<file path="config.mk">
export PLATFORM = asap7
export DESIGN_NAME = result_digit_streamer
export DESIGN_NICKNAME = d
export VERILOG_FILES = /design/src/rtl/result_digit_streamer.sv
export SDC_FILE = /design/constraint.sdc
export NUM_CORES = 1
export LEC_CHECK = 0
export BUFFER_PORTS_ARGS = -buffer_cell BUFx2_ASAP7_75t_R
export CELL_PAD_IN_SITES_DETAIL_PLACEMENT = 0
export CELL_PAD_IN_SITES_GLOBAL_PLACEMENT = 1
export CORE_ASPECT_RATIO = 0.8
export CORE_MARGIN = 1.5
export CORE_UTILIZATION = 30
export CORNER = WC
export CTS_CLUSTER_SIZE = 16
export DETAILED_ROUTE_END_ITERATION = 7
export PLACE_DENSITY = 0.67
export SYNTH_ARGS = -nofsm -noshare
export SYNTH_HDL_FRONTEND = slang
export SYNTH_SLANG_ARGS = --single-unit
</file>
<file path="constraint.sdc">
# times in ps, capacitances in fF
create_clock -name clock -period 1110 [get_ports clock]
set_input_delay 166.5 -clock clock [delete_from_list [all_inputs] [get_ports clock]]
set_output_delay 166.5 -clock clock [all_outputs]
set_load 3 [all_outputs]
</file>
<file path="src/rtl/result_digit_streamer.sv">
// Streams a captured binary result as BCD digits, most significant first, over valid/ready.
// Conversion is iterative double dabble, one bit per cycle; leading zeros are skipped.
module result_digit_streamer #(
  parameter int WIDTH  = 16,
  parameter int DIGITS = 5,
  parameter bit SIGNED = 1'b1
) (
  input  logic             clock,
  input  logic             reset,
  input  logic             start,
  input  logic [WIDTH-1:0] value,
  output logic             busy,
  output logic             negative,
  output logic [3:0]       digit,
  output logic             digit_valid,
  input  logic             digit_ready,
  output logic             digit_last
);

  localparam int BW = 4 * DIGITS;
  localparam int CW = $clog2(WIDTH + 1);
  localparam int PW = (DIGITS > 1) ? $clog2(DIGITS) : 1;

  typedef enum logic [1:0] {IDLE, CONVERT, STREAM} state_t;

  state_t              state_q, state_d;
  logic [CW-1:0]       cnt_q, cnt_d;
  logic [PW-1:0]       ptr_q, ptr_d;
  logic [BW-1:0]       bcd_q, bcd_d;
  logic [WIDTH-1:0]    mag_q, mag_d;
  logic                neg_q, neg_d;
  logic [BW+WIDTH-1:0] shifted;
  logic                busy_q, digit_valid_q, digit_last_q;
  logic [3:0]          digit_q;

  function automatic logic [BW-1:0] add3(input logic [BW-1:0] b);
    logic [BW-1:0] r;
    r = b;
    for (int i = 0; i < DIGITS; i++) begin
      if (b[4*i +: 4] >= 4'd5) r[4*i +: 4] = b[4*i +: 4] + 4'd3;
    end
    return r;
  endfunction

  function automatic logic [3:0] nib(input logic [BW-1:0] b, input logic [PW-1:0] p);
    logic [3:0] r;
    r = 4'd0;
    for (int i = 0; i < DIGITS; i++) begin
      if (p == PW'(i)) r = b[4*i +: 4];
    end
    return r;
  endfunction

  // Index of the highest nonzero nibble; 0 for an all-zero value so "0" is still emitted.
  function automatic logic [PW-1:0] msd(input logic [BW-1:0] b);
    logic [PW-1:0] r;
    r = '0;
    for (int i = 0; i < DIGITS; i++) begin
      if (b[4*i +: 4] != 4'd0) r = PW'(i);
    end
    return r;
  endfunction

  always_comb begin
    state_d = state_q;
    cnt_d   = cnt_q;
    ptr_d   = ptr_q;
    bcd_d   = bcd_q;
    mag_d   = mag_q;
    neg_d   = neg_q;
    shifted = '0;
    case (state_q)
      IDLE: begin
        if (start) begin
          neg_d   = SIGNED && value[WIDTH-1];
          mag_d   = neg_d ? (~value + 1'b1) : value;
          bcd_d   = '0;
          cnt_d   = CW'(WIDTH);
          state_d = CONVERT;
        end
      end
      CONVERT: begin
        shifted = {add3(bcd_q), mag_q} << 1;
        bcd_d   = shifted[BW+WIDTH-1:WIDTH];
        mag_d   = shifted[WIDTH-1:0];
        cnt_d   = cnt_q - 1'b1;
        if (cnt_q == CW'(1)) begin
          ptr_d   = msd(bcd_d);
          state_d = STREAM;
        end
      end
      STREAM: begin
        if (digit_ready) begin
          if (ptr_q == '0) state_d = IDLE;
          else             ptr_d   = ptr_q - 1'b1;
        end
      end
      default: state_d = IDLE;
    endcase
  end

  // Outputs are registered from next-state so nothing combinational reaches a port.
  always_ff @(posedge clock) begin
    if (reset) begin
      state_q       <= IDLE;
      cnt_q         <= '0;
      ptr_q         <= '0;
      neg_q         <= 1'b0;
      busy_q        <= 1'b0;
      digit_valid_q <= 1'b0;
      digit_last_q  <= 1'b0;
      digit_q       <= 4'd0;
    end else begin
      state_q       <= state_d;
      cnt_q         <= cnt_d;
      ptr_q         <= ptr_d;
      neg_q         <= neg_d;
      busy_q        <= (state_d != IDLE);
      digit_valid_q <= (state_d == STREAM);
      digit_last_q  <= (state_d == STREAM) && (ptr_d == '0);
      digit_q       <= (state_d == STREAM) ? nib(bcd_d, ptr_d) : 4'd0;
    end
  end

  always_ff @(posedge clock) begin
    bcd_q <= bcd_d;
    mag_q <= mag_d;
  end

  assign busy        = busy_q;
  assign negative    = neg_q;
  assign digit       = digit_q;
  assign digit_valid = digit_valid_q;
  assign digit_last  = digit_last_q;

endmodule

</file>
## Yosys cells after proc, flatten, opt, wreduce, memory -nomap -nowiden

Cells that the tools add are included.

| word-level totals | value |
|---|---|
| bits in registers | 54 |
| bits in latches | 0 |
| memory bits (writable) | 0 |
| bits in read-only memories | 0 |
| bits of input ports | 20 |
| output and inout port bits | 8 |
| logic and storage cells | 82 |
| memories kept | 0 |

| cells by class | value |
|---|---|
| add/subtract/negate cells | 8 |
| $mul | 0 |
| divide/modulo/power cells | 0 |
| $lt $le $gt $ge | 5 |
| equality and inequality tests | 9 |
| shifts and indexed selects | 0 |
| mux-type cells | 35 |
| bitwise operators | 2 |
| reductions and logical operators | 13 |

Operators by type and width:

| cell | number |
|---|---|
| $mux W4 | 13 |
| $pmux W20 S2 | 1 |
| $mux W16 | 2 |
| $pmux W16 S2 | 1 |
| $mux W3 | 8 |
| $ge A4 B3 Y1 const B | 5 |
| $mux W20 | 1 |
| $add A16 B1 Y16 const B | 1 |
| $add A4 B2 Y4 const B | 4 |
| $not A16 Y16 | 1 |
| $reduce_bool A4 Y1 | 4 |
| $pmux W5 S2 | 1 |
| $mux W2 | 4 |
| $eq A3 B2 Y1 const B | 2 |
| $logic_not A3 Y1 | 2 |
| $pmux W2 S3 | 1 |
| $pmux W3 S2 | 1 |
| $eq A5 B1 Y1 const B | 1 |
| $mux W5 | 1 |
| $sub A5 B1 Y5 const B | 1 |
| $eq A2 B2 Y1 const B | 2 |
| $reduce_and A2 Y1 | 2 |
| $reduce_bool A2 Y1 | 2 |
| $add A3 B2 Y3 const B | 1 |
| 10 further kinds | 10 |

## Longest topological paths before layout

Gate-level depths: netlist of the first run.

| logic depth | value |
|---|---|
| depth after elaboration | 16 |
| gate-level depth with buffers | 9 |
| depth with buffers taken out | 7 |

## Worst setup path after synthesis of the first run

No wires, ideal clock.

| path | value |
|---|---|
| path kind | input port to flip-flop |
| from | in value[3] |
| to | reg mag_q[14] |
| library setup time | 27.5 ps |
| arrival | 545.5 ps |
| data required time | 1082.5 ps |
| path slack | 536.9 ps |
| stages on the path | 7 |
| path buffers | 0 |
| cell sequence | OR4x2 OR5x1 OR5x1 OA21x2 XNOR2x1 OA222x2 INVx3 |

| between the ends | value |
|---|---|
| word-level cells in the longest chain between the ends | 5 |

RTL lines:

| what | RTL line | RTL |
|---|---|---|
| start: declaration | 11 | `input logic [WIDTH-1:0] value,` |
| $not A16 Y16 | 76 | `mag_d = neg_d ? (~value + 1'b1) : value;` |
| $add A16 B1 Y16 | 76 |  |
| $mux W16 | 76 |  |
| $mux W16 | 74 | `if (start) begin` |
| $pmux W16 S2 | 72 | `case (state_q)` |
| end signal: assignment | 127 | `mag_q <= mag_d;` |
| end: declaration | 30 | `logic [WIDTH-1:0] mag_q, mag_d;` |

No other way between the ends. The select of a mux whose other input is x is not followed.
A chain may end at the register's enable or synchronous reset.

## Final worst setup path of the first run

| path | value |
|---|---|
| from | reg state_q[0] |
| to | reg digit_q[2] (netlist: digit[2]) |

| between the ends | value |
|---|---|
| elaborated cells on any way between the ends | 23 |
| those cells by class | 7 x eq/ne; 12 x mux; 1 x bitwise; 3 x reduce/logical |

RTL lines:

| what | RTL line | RTL |
|---|---|---|
| start: declaration | 26 | `state_t state_q, state_d;` |
| start signal: assignment | 114 | `state_q <= state_d;` |
| $eq A2 B1 Y1 or $logic_not A2 Y1 (tied branches) | 72 |  |
| $pmux W20 S2 (*) | 72 |  |
| via bcd_d[10] | 29 | `logic [BW-1:0] bcd_q, bcd_d;` |
| $mux W4 (*) (3 in a row) | 49 | `if (p == PW'(i)) r = b[4*i +: 4];` |
| end signal: assignment | 121 | `digit_q <= (state_d == STREAM) ? nib(bcd_d, ptr_d) : 4'd0;` |
| end: declaration | 34 | `logic [3:0] digit_q;` |

The timed path passes the listed nets; every way through them passes the cells marked *.

==> results.md, run 1 <==
* Sw Ratio at between 20% and 30%
* Critical R2R Capture: digit[2]
* Port Buffers at 27
* Synth Warn # at 1
* Seq/Total Area, Yosys at 33.5%
* Post CTS Setup Buffer Count at 0
* Fmax at roughly 1600 MHz
* DP Wirelength at slightly below 700 um
* CTS tree: done
* Largest net degree at the start of global routing at 32
* # IOs at 28
* Switching power at 0.0000274 W
* Area of the core at 149 um2
* RePlAce Congestion at 0.567
* Synth cell types at 40
* Crit path max fanout at 20
* FP Rows at 40
* Max cap viols at 0
* Area Overhead vs Synth at 5.76%
* Crit path capture: digit[2]
* Worst Tran Pin Value at ~230 ps
* CP Launch Type: flip-flop
* Critical path required time at approximately 1200 ps
* Worst reg2reg setup slack at between 400 and 500 ps
* Drt drc at 0
* Post-synthesis average cell area at 0.129 um2
* Yosys top cell by area: DFFHQNx1
* Critical Path AT at just over 700 ps
* Share of the synthesized area in the top cell type at between 30% and 40%
* DIE WIDTH at 16.9 um
* Hold crit path type: flip-flop to flip-flop
* ANT cells at 0
* Critical Path End Type: flip-flop
* Vias in the first global route at roughly 3000
* CTS buffer count at 5
* Skew-Pair Late Insertion Delay at between 80 and 90 ps
* Nets at between 300 and 400
* Sink Count at 53
* Clock Skews at approximately 6.2 ps
* First-pass GRT wire length at roughly 1400 um
* Highest metal used: M5
* Post-Place Cells at ~440
* Die Y at 14.1 um
* Place WS at around 490 ps
* Via density at about 7.2
* WHS at about 77 ps
* Share of cells above drive strength 1 at between 30% and 40%
* DIE AREA at 237 um2
* Crit Reg-Reg Startpoint: state_q[0]
* Initial DRT Pass Iterations at 4
* Syn Std Cell Area at 46.1 um2
* Leakage at 615 nW
* Fin. max-slew vios at 0
* # setup viols final at 0
* Post-synth ARST share at 0%
* Most frequent cells after synthesis: DFFHQNx1 (53), INVx1 (42), AO21x1 (25)
* Layout Cells excl Fill at 444
* CP Class: flip-flop to flip-flop
* Syn Inst Count at ~360
* Clk root buf: BUFx4
* Most used DFF post-synth: DFFHQNx1
* Slew headroom at 27.0%
* M2 Wirelength at approximately 400 um
* Top-count cell post-synth: DFFHQNx1
* Total negative setup slack at 0 ps
* Hold Violations, Final at 0
* RSZ-0062 raised after global routing: false
* Post-Route WL at 908 um
* Grt total ovfl at 0
* Fin worst setup slack at about 470 ps
* DP Area at 47.8 um2
* Hold Startpoint: mag_q[0]
* Post-DRT Antenna Nets at 0
* Resized cells post-CTS at 0
* Int Pwr at between 0.00007 and 0.00008 W
* WL M4 at 66 um
* Global-route usage over all layers at under 10%
* Sequential Power Share at 53.8%
* Length in cells of the worst reg-to-reg path at 8
* Flops & latches, synth at 53
* CTS max path bufs at 2
* Vias at 3191
* Clock share of power at between 20 and 30%
* Max VDD drop at about 0.00052 V
* # hold bufs at CTS at 0
* Min Clock Period, post-route at ~640 ps
* Pwr/cell area at 2050 mW/mm2
* Combinational power share at a little over a fifth
* Initial drt markers at 70
* H-tree depth at 2
* Status: finished clean
* Routed len/inst at 2.05 um
* M3 routed WL at about 400 um
* CP Launch Point: state_q[0]
* Syn nets at around 380
* Starting Density at a little under a third
* Post-route cell area at just under 50 um2
* Top post-synthesis cells by area: DFFHQNx1 (34%), OA222x2 (5.3%), XNOR2x2 (5.2%), AO21x1 (4.7%), INVx1 (4.0%)
* CTS clk-pin slew, worst paths at roughly 45 ps
* Period utilisation layout at a little under three fifths
## routing by layer
layer / GRT usage [%] / vias up
M7: 0 / -
M6: 0 / 0
M5: 1.53 / 0
M4: 1.37 / 27
M3: 8.38 / 141
M2: 11.7 / 1751
M1: - / 1272
## worst max-delay path, cell delays in order (launching register included)
cell	delay [ps]
DFFHQNx1	133
INVx2	76
NAND2x1	114
BUFx2	108
AO21x1	48
OAI21x1	20
OR2x2	43
AO32x1	45
AO22x1	39
## registers in the layout, indices dropped and copies added (netlist names)
register    flops
bcd_q          20
mag_q          16
cnt_q           5
digit           4
ptr_q           3
state_q         2
busy            1
digit_last      1
negative        1
## cells in the final DEF, fill, tap and decap left out, types with 2 or more instances in the layout
cell and instances:
XOR2x2 2, OA211x2 8, OAI21x1 9, AO32x1 13, OA21x2 18, NAND3x1 2, INVx2 2, INVx3 2
AND2x2 18, NAND2x1 17, OA222x2 14, AO21x1 25, OR4x1 4, AO22x1 2, AND5x1 2, NOR3x1 2
INVx1 42, BUFx2 29, AND3x1 15, NOR2x1 10, OR3x1 7, OR2x2 11, DFFHQNx1 53, XNOR2x2 15
AND4x1 5, BUFx4 5, XNOR2x1 3, OR5x1 5, AOI21x1 5, OAI22x1 9
## power groups by stage
stage / registers, W / logic [W] / clock network [W]
after floorplan: 0.0000549 / 0.0000200 / 0
after global placement: 0.0000557 / 0.0000212 / 0
after detailed placement: 0.0000557 / 0.0000214 / 0
after CTS: 0.0000538 / 0.0000214 / 0.0000256
after global routing: 0.0000541 / 0.0000224 / 0.0000269
final: 0.0000538 / 0.0000213 / 0.0000250
## worst min-delay path by stage
stage                     endpoint  slack [ps]  depth (start not counted)
after floorplan           mag_q[0]          73                          1
after global placement    mag_q[0]          75                          1
after detailed placement  mag_q[0]          77                          1
after CTS                 mag_q[0]          76                          1
after global routing      mag_q[0]          81                          1
final                     mag_q[0]          77                          1
## area by class of cell
cell class / count / area [um2]
Clock inverter: 1 / 0.117
Inverter: 46 / 2.10
Fill cell: 718 / 101
Clock buffer: 7 / 0.787
Tap cell: 80 / 2.33
Timing Repair Buffer: 28 / 2.04
Sequential cell: 53 / 15.5
Multi-Input combinational cell: 229 / 25.9
## stage by stage
stage	utilization, %	power, W
after global routing	32.6	0.000103
after floorplan	-	0.0000749
after detailed placement	32.0	0.0000771
after global placement	32.0	0.0000769
after CTS	32.6	0.000101
final	32.6	0.000100
## logic make-up (layout without fill, tap and decap cells)
family,after synthesis,in the layout,share of synthesized area [%]
AOI/OAI and AO/OA,109,109,28.7
xor gates and xnor gates,20,20,7.05
buffers and inverters,76,82,10.2
DFF,53,53,33.5
and+or+nand+nor,100,100,20.4
No activity file was read; power rests on OpenSTA's default activity.
==> run 2, diff against run 1 <==
Clock period 1110 ps to 620 ps, I/O delays scaled along.
==> run 2 against run 1 <==
Effect of this change: global-route usage barely moved; largest cell class unchanged; largest power group unchanged; clock power rose by 82%; hold slack got worse by 41 ps.
==> results.md, run 2 (synthesis gave the netlist of run 1 again) <==
* Pwr/cell area at roughly 3700 mW/mm2
* Clk root buf: BUFx4
* CTS buffer count at 5
* CTS tree: done
* Clock Skews at approximately 6.6 ps
* Crit path max fanout at 12
* # IOs at 28
* Resized cells post-CTS at 0
* DP Wirelength at 687 um
* Hold Violations, Final at 0
* Biggest registers after layout: bcd_q x20, mag_q x16, cnt_q x5
* First-pass GRT wire length at between 1000 and 1500 um
* Critical-path cell list: INVx3 -> BUFx2 -> AO211x2 -> AND5x1 -> OAI21x1 -> NAND2x1 -> AO32x1 -> OA31x2
* DIE AREA at around 240 um2
* Routed len/inst at about 2 um
* Post-Route WL at a little over 900 um
* Initial drt markers at 70
* Worst path bufs/invs at 2
* Share of cells above drive strength 1 at between 30 and 40%
* Leading cell type in the layout, fill and taps excluded: DFFHQNx1
* Largest net degree at the start of global routing at 25
* Grt total ovfl at 0
* Hold crit path type: primary input to flip-flop
* Critical Path End Type: flip-flop
* H-tree depth at 2
* Drt drc at 0
* Starting Density at roughly 31%
* Initial DRT Pass Iterations at 4
* Max incr delay on CP at 143 ps
* Global-route usage over all layers at ~4.7%
* Post-route cell area at 49.3 um2
* CP Launch Type: flip-flop
* Period utilisation layout at between 80% and 90%
* Hold-critical path depth at 2
* CTS clk-pin slew, worst paths at approximately 44 ps
* Area of the core at ~150 um2
* Critical Path AT at 596 ps
* Highest metal used: M5
* Nets at between 300 and 400
* Min Clock Period, post-route at between 500 and 600 ps
* Place WS at approximately 74 ps
* # setup viols final at 0
* Die Y at approximately 14 um
* ANT cells at 0
* Critical path required time at roughly 690 ps
* Commonest cells after routing, fill and taps aside: DFFHQNx1 (53), INVx1 (42), BUFx2 (35)
* Worst Tran Pin Value at ~230 ps
* Status: finished clean
* Leakage at 625 nW
* FP Rows at 40
* CP max stage cell: DFFHQNx1
* Fin worst setup slack at slightly above 90 ps
* Length in cells of the worst reg-to-reg path at 8
* Post CTS Setup Buffer Count at 0
* Fmax at around 1900 MHz
* Vias in the first global route at slightly below 3000
* CP Class: flip-flop to flip-flop
* M3 routed WL at ~380 um
* Via density at between 7 and 8
* RSZ-0062 raised after global routing: false
* Crit path max-delay family: compound AO/OA/AOI/OAI gates
* Slew headroom at a little over a quarter
* DP Area at roughly 48 um2
* Vias at between 3000 and 4000
* Skew-Pair Late Insertion Delay at 88 ps
* Fin. max-slew vios at 0
* Max reg flops at 20
* Worst path depth at 8
* Max cap viols at 0
* Total negative setup slack at 0 ps
* RePlAce Congestion at approximately 0.57
* Port Buffers at 27
* Sink Count at between 50 and 60
* Largest reg by FF count: bcd_q
* CTS max path bufs at 2
* DIE WIDTH at between 15 and 20 um
* Post-DRT Antenna Nets at 0
* # hold bufs at CTS at 0
* Max VDD drop at 0.00101 V
* M2 Wirelength at approximately 420 um
* WL M4 at 68 um
* Area Overhead vs Synth at 6.90%
run 2: cell types whose count changed in the layout (fill, tap and decap cells not counted):
cell | before | now
BUFx2 | 29 | 35
BUFx3 | 0 | 1
run 2: where the power goes:
part | switching [W] | total, W | internal [W] | leakage (nW)
clock | 0.0000264 | 0.0000454 | 0.0000190 | 15.6
sequential | 0.00000492 | 0.0000958 | 0.0000907 | 143
combinational | 0.0000186 | 0.0000387 | 0.0000197 | 467
total | 0.0000498 | 0.000180 | 0.000129 | 625
run 2: final timing paths:
| kind | start | to | slack [ps] |
|---|---|---|---|
| setup / recovery | state_q[1] | digit[1] | 92 |
| hold / removal | reset | cnt_q[4] | 35 |
| setup reg to reg | state_q[1] | digit[1] | 92 |
| hold reg to reg | mag_q[0] | mag_q[0] | 75 |
run 2: area by class of cell:
| type | count | area (um2) |
|---|---|---|
| inverter | 46 | 2.10 |
| timing repair buffer | 35 | 2.57 |
| clock buffer | 7 | 0.787 |
| tap | 80 | 2.33 |
| fill | 675 | 100 |
| sequential | 53 | 15.5 |
| clock inverter | 1 | 0.117 |
| multi-input combinational | 229 | 25.9 |
run 2: through the flow:
step	cells	utilization, %	hold WS, ps	total power, W
after CTS	451	33.0	34.6	0.000180
after global routing	451	33.0	30.7	0.000186
after global placement	443	32.4	75.4	0.000138
final	451	33.0	35.5	0.000180
after floorplan	358	-	73.2	0.000134
after detailed placement	443	32.4	75.4	0.000138
run 2: metal layers:
metal	vias up	global-route usage, %
M7	-	0
M1	1287	-
M2	1753	12.0
M3	165	8.09
M4	27	1.27
M6	0	0
M5	0	1.65
==> run 3, diff against run 2 <==
Settings changed: BUFFER_PORTS_ARGS -buffer_cell BUFx2_ASAP7_75t_R to unset, CORE_UTILIZATION 30 to 40, DONT_BUFFER_PORTS set to 1, PLACE_DENSITY 0.67 to 0.79.
==> run 3 against run 2 <==
Effect of this change: register-to-register slack about the same; clock power up 5.5%; maximum frequency about the same; core utilization up 8.5 points; die area down 20%; first-iteration DRC count down 41%; global-route usage up 0.63 points; sequential power about the same; routed wire length down 6.8%; sequential cell count unchanged; critical path depth down 1; critical endpoint unchanged; largest power group unchanged.
==> results.md, run 3 (synthesis gave the netlist of run 1 again) <==
* Status: finished clean
* DP Wirelength at 637 um
* Min Clock Period, post-route at about 530 ps
* Leakage at 590 nW
* Worst reg2reg setup slack at 91 ps
* CTS max path bufs at 2
* Tot Pwr at approximately 0.00018 W
* # hold bufs at CTS at 1
* Clock Skews at 7.06 ps
* DIE AREA at 189 um2
* CTS clk-pin slew, worst paths at about 43 ps
* CP max stage cell: DFFHQNx1
* Switching power at between 0.00004 and 0.00005 W
* Hold-critical path depth at 2
* Vias at around 3100
* Sw Ratio at between 20% and 30%
* Crit Reg-Reg Startpoint: state_q[1]
* Critical R2R Capture: digit[1]
* Hold Path End: mag_q[0]
* Crit path max-delay family: simple AND/OR/NAND/NOR gates
* Sequential Power Share at a little over half
* Leading cell type in the layout, fill and taps excluded: DFFHQNx1
* CP Launch Type: flip-flop
* Fillers at 548
* CTS buffer count at 5
* Largest net degree at the start of global routing at 22
* Max reg flops at 20
* Critical Path End Type: flip-flop
* Port Buffers at 0
* Hold Startpoint: value[0]
* Resized cells post-CTS at 0
* # setup viols final at 0
* H-tree depth at 2
* Hold Violations, Final at 0
* Area Overhead vs Synth at 1.99%
* Hold crit path type: primary input to flip-flop
* # IOs at 28
* Int Pwr at approximately 0.00013 W
* Post-Route WL at about 850 um
* RSZ-0062 raised after global routing: false
* Area of the core at 113 um2
* FP Rows at 35
* Critical path required time at around 690 ps
* Sink Count at 53
* Slew headroom at ~27%
* Die Y at around 13 um
* Largest reg by FF count: bcd_q
* Combinational power share at roughly 20%
* First-pass GRT wire length at around 1300 um
* Max incr delay on CP at approximately 100 ps
* CTS tree: done
* Share of cells above drive strength 1 at ~33%
* Initial drt markers at approximately 40
* Post-route cell area at around 47 um2
* Drt drc at 0
* Clock share of power at a little over a quarter
* Pwr/cell area at about 3800 mW/mm2
* Starting Density at between 40% and 50%
* CP Launch Point: state_q[1]
* Max VDD drop at a little under 0.001 V
* Global-route usage over all layers at around 5.3%
* Via density at between 7 and 8
* Fin. max-slew vios at 0
* Worst Tran Pin Value at between 200 and 250 ps
* Final core utilization at about two fifths
* Biggest registers after layout: bcd_q x20, mag_q x16, cnt_q x5
* ANT cells at 0
* Total negative setup slack at 0 ps
* DIE WIDTH at 15 um
* Skew-Pair Late Insertion Delay at 87 ps
* Period utilisation layout at 85.3%
* Length in cells of the worst reg-to-reg path at 7
* Fmax at between 1500 and 2000 MHz
* RePlAce Congestion at 0.579
* Critical-path cell list: BUFx2 -> AND2x2 -> AND5x1 -> AO21x1 -> AND2x2 -> AND3x1 -> OA31x2
* Commonest cells after routing, fill and taps aside: DFFHQNx1 (53), INVx1 (42), AO21x1 (25)
* Post CTS Setup Buffer Count at 0
* Worst path bufs/invs at 1
* Most used cell, CP: AND2x2
* Nets at 362
* Grt total ovfl at 0
* Routed len/inst at a little over 2 um
* CP Class: flip-flop to flip-flop
* Crit path max fanout at 10
* Vias in the first global route at roughly 2700
* Post-DRT Antenna Nets at 0
* DP Area at 45.9 um2
* Max cap viols at 0
* Clk root buf: BUFx4
* Critical Path AT at ~600 ps
* Initial DRT Pass Iterations at 4
==> run 3: worst reg2reg max path: stages, from the launching register on <==
cell and delay [ps]:
DFFHQNx1 103, BUFx2 62, AND2x2 62, AND5x1 82, AO21x1 73, AND2x2 50, AND3x1 40, OA31x2 40
==> run 3: worst max path at each step <==
stage	slack, ps	endpoint	cells after the start
after floorplan	120	mag_q[14]	7
after global routing	81	digit[1]	7
after detailed placement	101	digit[1]	7
after CTS	98	digit[1]	7
final	91	digit[1]	7
after global placement	110	mag_q[14]	7
==> run 3: through the flow <==
| stage | hold WS (ps) | cells | setup WS [ps] |
|---|---|---|---|
| floorplan | 73.2 | 358 | 120 |
| global placement | 75.1 | 404 | 110 |
| finish | 8.44 | 413 | 91.0 |
| detailed placement | 78.8 | 404 | 101 |
| global route | 5.17 | 413 | 80.5 |
| CTS | 6.62 | 413 | 97.5 |
==> run 3: layout make-up <==
type                       count  area [um2]  area share [%]
clock buffer                   8       0.991            2.11
inverter                      46        2.10            4.47
multi-input combinational    229        25.9            55.1
sequential                    53        15.5            32.9
tap                           70        2.04            4.34
timing repair buffer           7       0.510            1.09
==> run 3: power groups by stage <==
stage                     Clock (W)  Combinational, W  Sequential (W)
after floorplan                   0         0.0000354       0.0000982
after global placement            0         0.0000350       0.0000992
after detailed placement          0         0.0000352       0.0000992
after CTS                 0.0000485         0.0000356       0.0000958
after global routing      0.0000506         0.0000373       0.0000961
final                     0.0000479         0.0000356       0.0000957
==> run 3: per-layer routing <==
metal	vias up	wire (um)	GRT usage [%]	share of wire [%]
M4	28	71	1.41	8.4
M6	0	0	0	0
M5	0	40	1.98	4.7
M1	1232	-	-	-
M3	159	380	9.71	45
M7	-	0	0	0
M2	1671	352	13.0	42
